**config.mk**
```make
export PLATFORM = ihp-sg13g2
export DESIGN_NAME = lsu_mem_ctrl
export DESIGN_NICKNAME = d
export VERILOG_FILES = /design/src/rtl/lsu_mem_ctrl_pkg.sv /design/src/rtl/lsu_mem_ctrl_lane.sv /design/src/rtl/lsu_mem_ctrl.sv
export SDC_FILE = /design/constraint.sdc
export NUM_CORES = 1
export LEC_CHECK = 0
export BUFFER_PORTS_ARGS = -buffer_cell sg13g2_buf_2
export CAP_MARGIN = 15
export CORE_ASPECT_RATIO = 1.2
export CORE_MARGIN = 24
export CORE_UTILIZATION = 55
export CTS_CLUSTER_DIAMETER = 60
export DETAILED_ROUTE_END_ITERATION = 10
export GPL_TIMING_DRIVEN = 0
export HOLD_SLACK_MARGIN = 0.06
export PLACE_DENSITY = 0.93
export SLEW_MARGIN = 5
export SYNTH_ARGS = -nofsm -noshare
export SYNTH_HDL_FRONTEND = slang
export SYNTH_HIERARCHICAL = 1
export SYNTH_SLANG_ARGS = --single-unit
```
**constraint.sdc**
```tcl
create_clock -name clk -period 1.7 [get_ports clk]
set_clock_uncertainty 0.05 [all_clocks]
set_input_delay 0.085 -clock clk [delete_from_list [all_inputs] [get_ports clk]]
set_output_delay 0.085 -clock clk [all_outputs]
set_load 0.02 [all_outputs]
```
**src/rtl/lsu_mem_ctrl_pkg.sv**
```systemverilog
// lsu_mem_ctrl_pkg
//   Shared encodings for the load/store unit: access sizes, exception codes,
//   controller states and a misalignment helper.
package lsu_mem_ctrl_pkg;

   // Access size encodings (req_size_i)
   localparam logic [1:0] SZ_B = 2'b00;
   localparam logic [1:0] SZ_H = 2'b01;
   localparam logic [1:0] SZ_W = 2'b10;
   localparam logic [1:0] SZ_X = 2'b11;

   // Exception codes (excp_code_o)
   localparam logic [1:0] EXC_NONE  = 2'b00;
   localparam logic [1:0] EXC_ALIGN = 2'b01;
   localparam logic [1:0] EXC_TMO   = 2'b10;
   localparam logic [1:0] EXC_SIZE  = 2'b11;

   // Controller states
   typedef enum logic [1:0] {
      ST_IDLE   = 2'd0,
      ST_ACCESS = 2'd1,
      ST_RESP   = 2'd2
   } lsu_state_e;

   // Half accesses need an even address, word accesses a 4-byte aligned one.
   function automatic logic is_misaligned(input logic [1:0] size, input logic [1:0] off);
      return ((size == SZ_H) && off[0]) || ((size == SZ_W) && (off != 2'b00));
   endfunction

endpackage

```
**src/rtl/lsu_mem_ctrl_lane.sv**
```systemverilog
// lsu_lane
//   Combinational byte-lane helper. From size, signedness and byte offset it
//   produces the byte enables, the lane-replicated write word and the
//   extracted, extended load value.
//   Ports:
//     size_i   access size          signed_i  sign-extend loads
//     off_i    byte offset          wdata_i   right-aligned store data
//     rdata_i  raw memory word      be_o      byte-lane enables
//     wdata_o  replicated store     rdata_o   extended load data
module lsu_lane
   import lsu_mem_ctrl_pkg::*;
(
   input  logic [1:0]  size_i,
   input  logic        signed_i,
   input  logic [1:0]  off_i,
   input  logic [31:0] wdata_i,
   input  logic [31:0] rdata_i,
   output logic [3:0]  be_o,
   output logic [31:0] wdata_o,
   output logic [31:0] rdata_o
);

   logic [31:0] shifted;

   always_comb begin
      be_o    = 4'b0000;
      wdata_o = 32'h0;
      rdata_o = 32'h0;
      // Bring the addressed byte(s) down to bit 0.
      shifted = rdata_i >> {off_i, 3'b000};
      case (size_i)
         SZ_B: begin
            be_o    = 4'b0001 << off_i;
            wdata_o = {4{wdata_i[7:0]}};
            rdata_o = {{24{signed_i & shifted[7]}}, shifted[7:0]};
         end
         SZ_H: begin
            be_o    = off_i[1] ? 4'b1100 : 4'b0011;
            wdata_o = {2{wdata_i[15:0]}};
            rdata_o = {{16{signed_i & shifted[15]}}, shifted[15:0]};
         end
         SZ_W: begin
            // Word offset is always zero here, so shifted equals the raw word.
            be_o    = 4'b1111;
            wdata_o = wdata_i;
            rdata_o = shifted;
         end
         default: ;
      endcase
   end

endmodule

```
**src/rtl/lsu_mem_ctrl.sv**
```systemverilog
// lsu_mem_ctrl
//   Handshaked load/store unit between execute stage and data memory.
//   IDLE checks legality and latches the request, ACCESS holds the memory
//   request until mem_ready or timeout, RESP pulses done_o for one cycle.
//   Ports:
//     clk, rst (async, active-low)
//     req_*        core request (held stable while stall_o=1)
//     stall_o      core must hold PC/request
//     done_o       one-cycle completion; rdata_o/excp_o/excp_code_o valid with it
//     mem_*        memory side; mem_ready completes the access in ACCESS only
//     dbg_state_o  current controller state
//   Handshake: a request is taken when req_i=1 in IDLE; the memory access
//   completes on the first ACCESS cycle with mem_ready=1; done_o marks the
//   single cycle in which the core may consume the result and advance.
module lsu_mem_ctrl
   import lsu_mem_ctrl_pkg::*;
#(
   parameter int ADDR_W      = 32,
   parameter int TIMEOUT_CYC = 16,
   parameter int ALIGN_CHK   = 1
) (
   input  logic              clk,
   input  logic              rst,
   input  logic              req_i,
   input  logic              req_we_i,
   input  logic [1:0]        req_size_i,
   input  logic              req_signed_i,
   input  logic [ADDR_W-1:0] req_addr_i,
   input  logic [31:0]       req_wdata_i,
   output logic              stall_o,
   output logic              done_o,
   output logic [31:0]       rdata_o,
   output logic              excp_o,
   output logic [1:0]        excp_code_o,
   output logic              mem_cs,
   output logic              mem_rw,
   output logic [3:0]        mem_be,
   output logic [ADDR_W-1:0] mem_addr,
   output logic [31:0]       mem_wdata,
   input  logic [31:0]       mem_rdata,
   input  logic              mem_ready,
   output logic [1:0]        dbg_state_o
);

   localparam int CNT_W = (TIMEOUT_CYC > 2) ? $clog2(TIMEOUT_CYC) : 1;
   localparam logic [CNT_W-1:0] CNT_LAST = CNT_W'((TIMEOUT_CYC > 0) ? TIMEOUT_CYC - 1 : 0);

   lsu_state_e        state_q, state_d;
   logic              rw_q, rw_d;
   logic [3:0]        be_q, be_d;
   logic [ADDR_W-1:0] addr_q, addr_d;
   logic [31:0]       wdata_q, wdata_d;
   logic [1:0]        size_q, size_d;
   logic              signed_q, signed_d;
   logic [1:0]        off_q, off_d;
   logic [CNT_W-1:0]  cnt_q, cnt_d;
   logic [31:0]       rdata_q, rdata_d;
   logic              excp_q, excp_d;
   logic [1:0]        code_q, code_d;

   logic [1:0]  req_off, eff_off;
   logic [3:0]  st_be, ld_be;
   logic [31:0] st_wdata, ld_wdata, st_rdata, ld_rdata;
   logic        lane_unused;

   // Offset as seen by the lanes: half/word low bits forced to zero. With the
   // alignment check on, misaligned requests never reach ACCESS, so masking
   // only changes behaviour when the check is disabled.
   always_comb begin
      req_off = req_addr_i[1:0];
      case (req_size_i)
         SZ_W:    eff_off = 2'b00;
         SZ_H:    eff_off = {req_off[1], 1'b0};
         default: eff_off = req_off;
      endcase
   end

   lsu_lane u_store_lane (
      .size_i  (req_size_i),
      .signed_i(1'b0),
      .off_i   (eff_off),
      .wdata_i (req_wdata_i),
      .rdata_i (32'h0),
      .be_o    (st_be),
      .wdata_o (st_wdata),
      .rdata_o (st_rdata)
   );

   lsu_lane u_load_lane (
      .size_i  (size_q),
      .signed_i(signed_q),
      .off_i   (off_q),
      .wdata_i (32'h0),
      .rdata_i (mem_rdata),
      .be_o    (ld_be),
      .wdata_o (ld_wdata),
      .rdata_o (ld_rdata)
   );

   // Each lane instance only drives part of its outputs into the datapath.
   assign lane_unused = ^{st_rdata, ld_be, ld_wdata};

   always_comb begin
      state_d  = state_q;
      rw_d     = rw_q;
      be_d     = be_q;
      addr_d   = addr_q;
      wdata_d  = wdata_q;
      size_d   = size_q;
      signed_d = signed_q;
      off_d    = off_q;
      cnt_d    = cnt_q;
      rdata_d  = rdata_q;
      excp_d   = excp_q;
      code_d   = code_q;
      case (state_q)
         ST_IDLE: begin
            if (req_i) begin
               rdata_d = 32'h0;
               if (req_size_i == SZ_X) begin
                  state_d = ST_RESP;
                  excp_d  = 1'b1;
                  code_d  = EXC_SIZE;
               end else if ((ALIGN_CHK != 0) && is_misaligned(req_size_i, req_off)) begin
                  state_d = ST_RESP;
                  excp_d  = 1'b1;
                  code_d  = EXC_ALIGN;
               end else begin
                  state_d  = ST_ACCESS;
                  rw_d     = req_we_i;
                  be_d     = st_be;
                  addr_d   = {req_addr_i[ADDR_W-1:2], 2'b00};
                  wdata_d  = st_wdata;
                  size_d   = req_size_i;
                  signed_d = req_signed_i;
                  off_d    = eff_off;
                  cnt_d    = '0;
                  excp_d   = 1'b0;
                  code_d   = EXC_NONE;
               end
            end
         end
         ST_ACCESS: begin
            // Ready takes priority over a timeout in the same cycle.
            if (mem_ready) begin
               state_d = ST_RESP;
               rdata_d = rw_q ? 32'h0 : ld_rdata;
            end else if ((TIMEOUT_CYC > 0) && (cnt_q == CNT_LAST)) begin
               state_d = ST_RESP;
               excp_d  = 1'b1;
               code_d  = EXC_TMO;
            end else begin
               cnt_d = cnt_q + 1'b1;
            end
         end
         ST_RESP: state_d = ST_IDLE;
         default: state_d = ST_IDLE;
      endcase
   end

   always_ff @(posedge clk or negedge rst) begin
      if (!rst) begin
         state_q  <= ST_IDLE;
         rw_q     <= 1'b0;
         be_q     <= 4'b0000;
         addr_q   <= '0;
         wdata_q  <= 32'h0;
         size_q   <= 2'b00;
         signed_q <= 1'b0;
         off_q    <= 2'b00;
         cnt_q    <= '0;
         rdata_q  <= 32'h0;
         excp_q   <= 1'b0;
         code_q   <= 2'b00;
      end else begin
         state_q  <= state_d;
         rw_q     <= rw_d;
         be_q     <= be_d;
         addr_q   <= addr_d;
         wdata_q  <= wdata_d;
         size_q   <= size_d;
         signed_q <= signed_d;
         off_q    <= off_d;
         cnt_q    <= cnt_d;
         rdata_q  <= rdata_d;
         excp_q   <= excp_d;
         code_q   <= code_d;
      end
   end

   // stall_o is gated by rst so a request held through reset cannot stall.
   assign stall_o     = rst & (((state_q == ST_IDLE) & req_i) | (state_q == ST_ACCESS));
   assign done_o      = (state_q == ST_RESP);
   assign rdata_o     = done_o ? rdata_q : 32'h0;
   assign excp_o      = done_o & excp_q;
   assign excp_code_o = done_o ? code_q : 2'b00;
   assign mem_cs      = (state_q == ST_ACCESS);
   assign mem_rw      = rw_q;
   assign mem_be      = be_q;
   assign mem_addr    = addr_q;
   assign mem_wdata   = wdata_q;
   assign dbg_state_o = state_q;

endmodule

```
==> flow_summary.toml, run 1 <==
[power_and_ir_drop]
p_per_area_nw_per_um2 = 849.5
ir_worst_vdd_mv = 13.06
power.total_mw = 14.14
leakage_nw = 393.5

[final_layout]
diodes = 0
finalNonFillerCells = 1041
fill_cells = 554
final_util = 0.8466
stdcell_area_um2 = 16650
drive_gt1_frac = 0.3016
multi_input_area_um2 = 4786
regArea_um2 = 5538
area_growth_pct = 48.83
nets = 1132

[sta]
layout_setup_ws_ns = 0.01071
max_freq_ghz = 0.5920
fin_crit_sh = 0.9937
finalHoldViolCount = 0
max_slew_margin = 0.8707
drv_fanout = 1
tightestPinTransition_ns = 0.3242
finalSetupViolations = 0
period_needed_ns = 1.689
drv_slew = 0

[worst_setup_path]
cp-end-kind = "flop"
worstPathArrival_ns = 1.89
path_buf_inv = 7
crit_family = "buffers and inverters"
critPathSlowestCell = "dlygate4sd3_1"
cp.required_ns = 1.90
critPathMaxFanout = 8
critPathLaunchType = "input port"
path_cells = "dlygate4sd3_1 -> buf_2 -> buf_2 -> inv_1 -> nor2_1 -> buf_1 -> buf_1 -> a21o_1 -> dlygate4sd3_1 -> mux2_1"
crit_type = "in2reg"
critical-path-max-stage-delay_ns = 0.37

[global_routing]
grt_antenna_before_repair = 0
grt_pass1_vias = 6740
grtUsageTotal = 0.1448
grt_overflow = 0
grt_max_degree = 17
grt_first_pass_wirelength_um = 57170

[routing]
drtAntennaViolNets = 0
first_pass_iters = 5
dr.first_iter.drc_count = 831
finalWirelength_um = 40030
detail_route.vias_per_cell = 6.671
drc = 0
vias = 6944
drt-wirelength-per-cell_um = 38.45

[placed_design]
dp.cells = 882
post-dp-hpwl_um = 23570
port_buffers = 210
pre_cts_slack_ns = -0.2959
place_congestion = 0.5915
dpl-instance-area_um2 = 13490

[floorplan]
taps = 0
die_y_um = 204.2
core_area_um2 = 19670
start_util = 0.5688
rows = 40
io_pins = 213
dieArea_um2 = 36390
die_x_um = 178.2

[min_path]
min_path_type = "in2reg"

[yosys]
syn-instance-count = 617
yosys_warnings = 5
syn_area_um2 = 11190
syn_area_per_cell_um2 = 18.13

[clocking]
cts_max_path_buffers = 3
path_clk_slew_ns = 0.03
cts_buffers = 49
root_buffer = "buf_8"
cts_tree = "done"
cts_max_level = 5
cts.sinks = 113
clk_latency_ns = 0.37

[run_status]
violations = "fanout limit"
status = "complete, but fails checks"

[flow_run]
maxCapViolations = 0
-- per-layer routing --
layer   vias up  global-route usage  wire length (µm)
Metal1     3012                   -                 -
Metal2     3353              0.3664             18830
Metal3      560              0.2141             16830
Metal4       19             0.01611              4264
Metal5        -                   0               107
-- per-stage QoR --
stage | setup TNS [ns] | hold slack (ns)
after detailed placement | -11.77 | 0.2247
after CTS | 0 | 0.06335
after global routing | -0.01309 | 0.07254
after global placement | -1.236 | 0.2200
after floorplan | 0 | 0.1320
final | 0 | 0.08824
-- cell type report --
class / instances / share of cell area
plain buffers: 49 / 0.04326
clock buffers: 49 / 0.09033
clock inverters: 15 / 0.004904
inverters: 25 / 0.008173
multi-input cells: 428 / 0.2875
flip-flops and latches: 113 / 0.3326
tie cells: 2 / 0.0008717
repair buffers: 360 / 0.2324
-- path summary, 6_finish.rpt --
path                           startpoint  slack [ns]  cells past startpoint             to
max in group asynchronous             rst        0.50                      5    rdata_q[10]
min reg2reg                   rdata_q[19]        0.23                      2    rdata_q[19]
min                          mem_rdata[0]        0.09                      6     rdata_q[0]
max reg2reg                dbg_state_o[0]        0.05                      8   mem_addr[31]
min in group asynchronous             rst        0.42                      3    mem_addr[7]
max                         req_size_i[1]        0.01                     10  mem_wdata[28]
-- tightest hold or removal path, delay by kind of cell --
family / cells / cell delay, ns
compound gates: 2 / 0.11
buf+inv: 1 / 0.06
mux: 1 / 0.12
simple gates: 2 / 0.08
-- power by group --
part	internal [mW]	switching, mW	total (mW)
logic	2.10	2.42	4.52
clock network	2.81	1.22	4.03
registers	5.05	0.540	5.59
-- flip-flops by register name (all words and copies together) (netlist names), 2 cells and up --
name and flops:
rdata_q 32, off_q 2, dbg_state_o 2, cnt_q 4, size_q 2, mem_addr 30
mem_wdata 32, mem_be 4, code_q 2
-- repair_timing --
item                                    4_1_cts  5_1_grt
hold endpoints to repair                     94        0
pin swaps                                     0        2
setup buffers                                 0        6
hold buffers                                 90        0
endpoints found under the setup margin       81       93
resized for setup                             9       13
-- placed cells by master, fill, tap and decap left out, types with 2 or more instances in the layout --
master / count
a21o_1: 36
a21oi_1: 21
a21oi_2: 2
a221oi_1: 3
a22oi_1: 23
and2_1: 47
buf_1: 64
buf_16: 23
buf_2: 240
buf_4: 3
buf_8: 38
dfrbpq_1: 112
dlygate4sd3_1: 90
inv_1: 40
mux2_1: 96
nand2_1: 113
nand2b_1: 17
nand4_1: 2
nor2_1: 9
nor2_2: 2
nor2b_1: 2
nor3_1: 5
nor4_1: 2
o21ai_1: 41
tielo: 2
(Power assumes the default switching activity.)
==> inputs of run 2 (changes only) <==
--- a/config.mk
+++ b/config.mk
@@ -15,6 +15,7 @@
 export GPL_TIMING_DRIVEN = 0
 export HOLD_SLACK_MARGIN = 0.06
 export PLACE_DENSITY = 0.93
+export REMOVE_ABC_BUFFERS = 1
 export SLEW_MARGIN = 5
 export SYNTH_ARGS = -nofsm -noshare
 export SYNTH_HDL_FRONTEND = slang
==> run 2 against run 1 <==
Compared with the run above: largest power group unchanged; design area is 3.3% lower; critical endpoint is now rdata_o[20]; non-clock buffer count is 24 lower; wire length is 6.0% lower; the run still ends with fanout limit unresolved; die area stayed put; flip-flop and latch count stayed put; critical path depth is 4 lower.
==> flow_summary.toml, run 2 (synthesis gave the netlist of run 1 again) <==
[run_status]
status = "complete, but fails checks"
violations = "fanout limit"

[routing]
drt-wirelength-per-cell_um = 36.99
first_pass_iters = 5
detail_route.vias_per_cell = 6.594
drtAntennaViolNets = 0
drc = 0
finalWirelength_um = 37620
dr.first_iter.drc_count = 604
vias = 6706

[sta]
tightestPinTransition_ns = 0.3766
fin_crit_sh = 0.9455
finalHoldViolCount = 0
max_freq_ghz = 0.6221
drv_fanout = 1
drv_slew = 0
finalSetupViolations = 0
max_slew_margin = 0.8498
layout_setup_ws_ns = 0.09262
period_needed_ns = 1.607
holdWs_ns = 0.07225

[placed_design]
place_congestion = 0.5966
post-dp-hpwl_um = 22880
port_buffers = 210
pre_cts_slack_ns = -0.5022

[final_layout]
drive_gt1_frac = 0.2861
final_cell_mix = "buf_2, nand2_1, dfrbpq_1"
layout_commonest_cell = "buf_2"
area_growth_pct = 43.97
final_util = 0.8189
nets = 1108
diodes = 0

[global_routing]
grt_antenna_before_repair = 0
grtUsageTotal = 0.1374
grt_overflow = 0
grt_first_pass_wirelength_um = 54780
grt_max_degree = 17
grt_pass1_vias = 6589

[floorplan]
dieArea_um2 = 36390
rows = 40
start_util = 0.5688
die_y_um = 204.2
taps = 0
io_pins = 213
core_area_um2 = 19670
die_x_um = 178.2

[worst_setup_path]
critPathMaxFanout = 6
worstPathArrival_ns = 1.47
cp-end-kind = "primary output"
cp.required_ns = 1.56
reg2reg_from = "dbg_state_o[0]"
critPathLaunchType = "flop"
r2r_slack_ns = 0.10
endpoint = "rdata_o[20]"
crit_type = "reg2out"
worstSetupStartpoint = "dbg_state_o[1]"
r2r_cells = 8
worstReg2RegEnd = "mem_addr[12]"

[clocking]
cts.sinks = 113
cts_max_path_buffers = 3
path_clk_slew_ns = 0.02
cts_max_level = 5
clk_latency_ns = 0.36
cts_buffers = 49
root_buffer = "buf_8"
cts_tree = "done"

[min_path]
min_path_type = "in2async"

[power_and_ir_drop]
leakage_nw = 410.1
power.total_mw = 13.78
p_per_area_nw_per_um2 = 855.8
ir_worst_vdd_mv = 11.04

[flow_run]
maxCapViolations = 0
## run 2: changes by cell type in the layout (fill, tap and decap cells not counted)
cell	before	now
dfrbpq_1	112	111
a21oi_1	21	22
buf_2	240	227
dlygate4sd3_1	90	89
buf_4	3	5
buf_8	38	33
a21oi_2	2	1
buf_16	23	16
dfrbpq_2	1	2
## run 2: final cells by class
| class | count | area [µm²] |
|---|---|---|
| sequential | 113 | 5539 |
| multi-input combinational | 428 | 4781 |
| timing repair buffer | 385 | 4050 |
| fill | 598 | 3562 |
| clock buffer | 49 | 1504 |
| inverter | 25 | 136.1 |
| clock inverter | 15 | 81.65 |
| tie | 2 | 14.52 |
## run 2: per-layer routing
metal | up-vias | part of all wire | wire, µm | GRT usage
Metal2 | 3199 | 0.48 | 18000 | 0.3450
Metal1 | 2973 | - | - | -
Metal3 | 523 | 0.42 | 15870 | 0.2026
Metal5 | - | 0.0023 | 87 | 0
Metal4 | 11 | 0.097 | 3667 | 0.01843
## run 2: what timing repair did
action | CTS | global route
hold buffers | 89 | 0
endpoints found under the hold margin | 91 | 0
pin swaps | 0 | 3
setup endpoints to repair | 56 | 76
setup buffers | 3 | 3
resized for setup | 7 | 21
cloned | 0 | 0
## run 2: per-stage QoR
| stage | instance area [µm²] | std cells | TNS (ns) |
|---|---|---|---|
| finish | 16110 | 1017 | 0 |
| global route | 16110 | 1017 | -0.01370 |
| CTS | 16050 | 1017 | 0 |
| detailed placement | 12990 | 863 | -13.20 |
| global placement | 12370 | 778 | -85.21 |
| floorplan | 10470 | 568 | -36.13 |
## run 2: critical path, cell delays in order, from the launching register on
cell	delay [ns]
dfrbpq_1	0.18
buf_1	0.12
nor2b_1	0.21
buf_1	0.20
buf_1	0.17
and2_1	0.13
buf_2	0.11
## run 2: how the worst min path moves through the flow
| stage | startpoint | endpoint | slack [ns] | depth (start not counted) |
|---|---|---|---|---|
| 4_1_cts | mem_rdata[12] | rdata_q[4] | 0.06 | 6 |
| 3_5_place_dp | req_addr_i[26] | mem_addr[26] | 0.23 | 2 |
| 5_1_grt | mem_rdata[23] | rdata_q[15] | 0.07 | 7 |
| 2_1_floorplan | rst | cnt_q[0] | 0.13 | 0 |
| 3_3_place_gp | rdata_q[1] | rdata_q[1] | 0.22 | 2 |
| 6_report | rst | mem_addr[9] | 0.07 | 2 |
## run 2: report_power, final
group          internal (mW)  total, mW  switching [mW]
Sequential              5.06       5.57           0.513
Combinational           1.88       4.20            2.32
Clock                   2.81       4.01            1.20
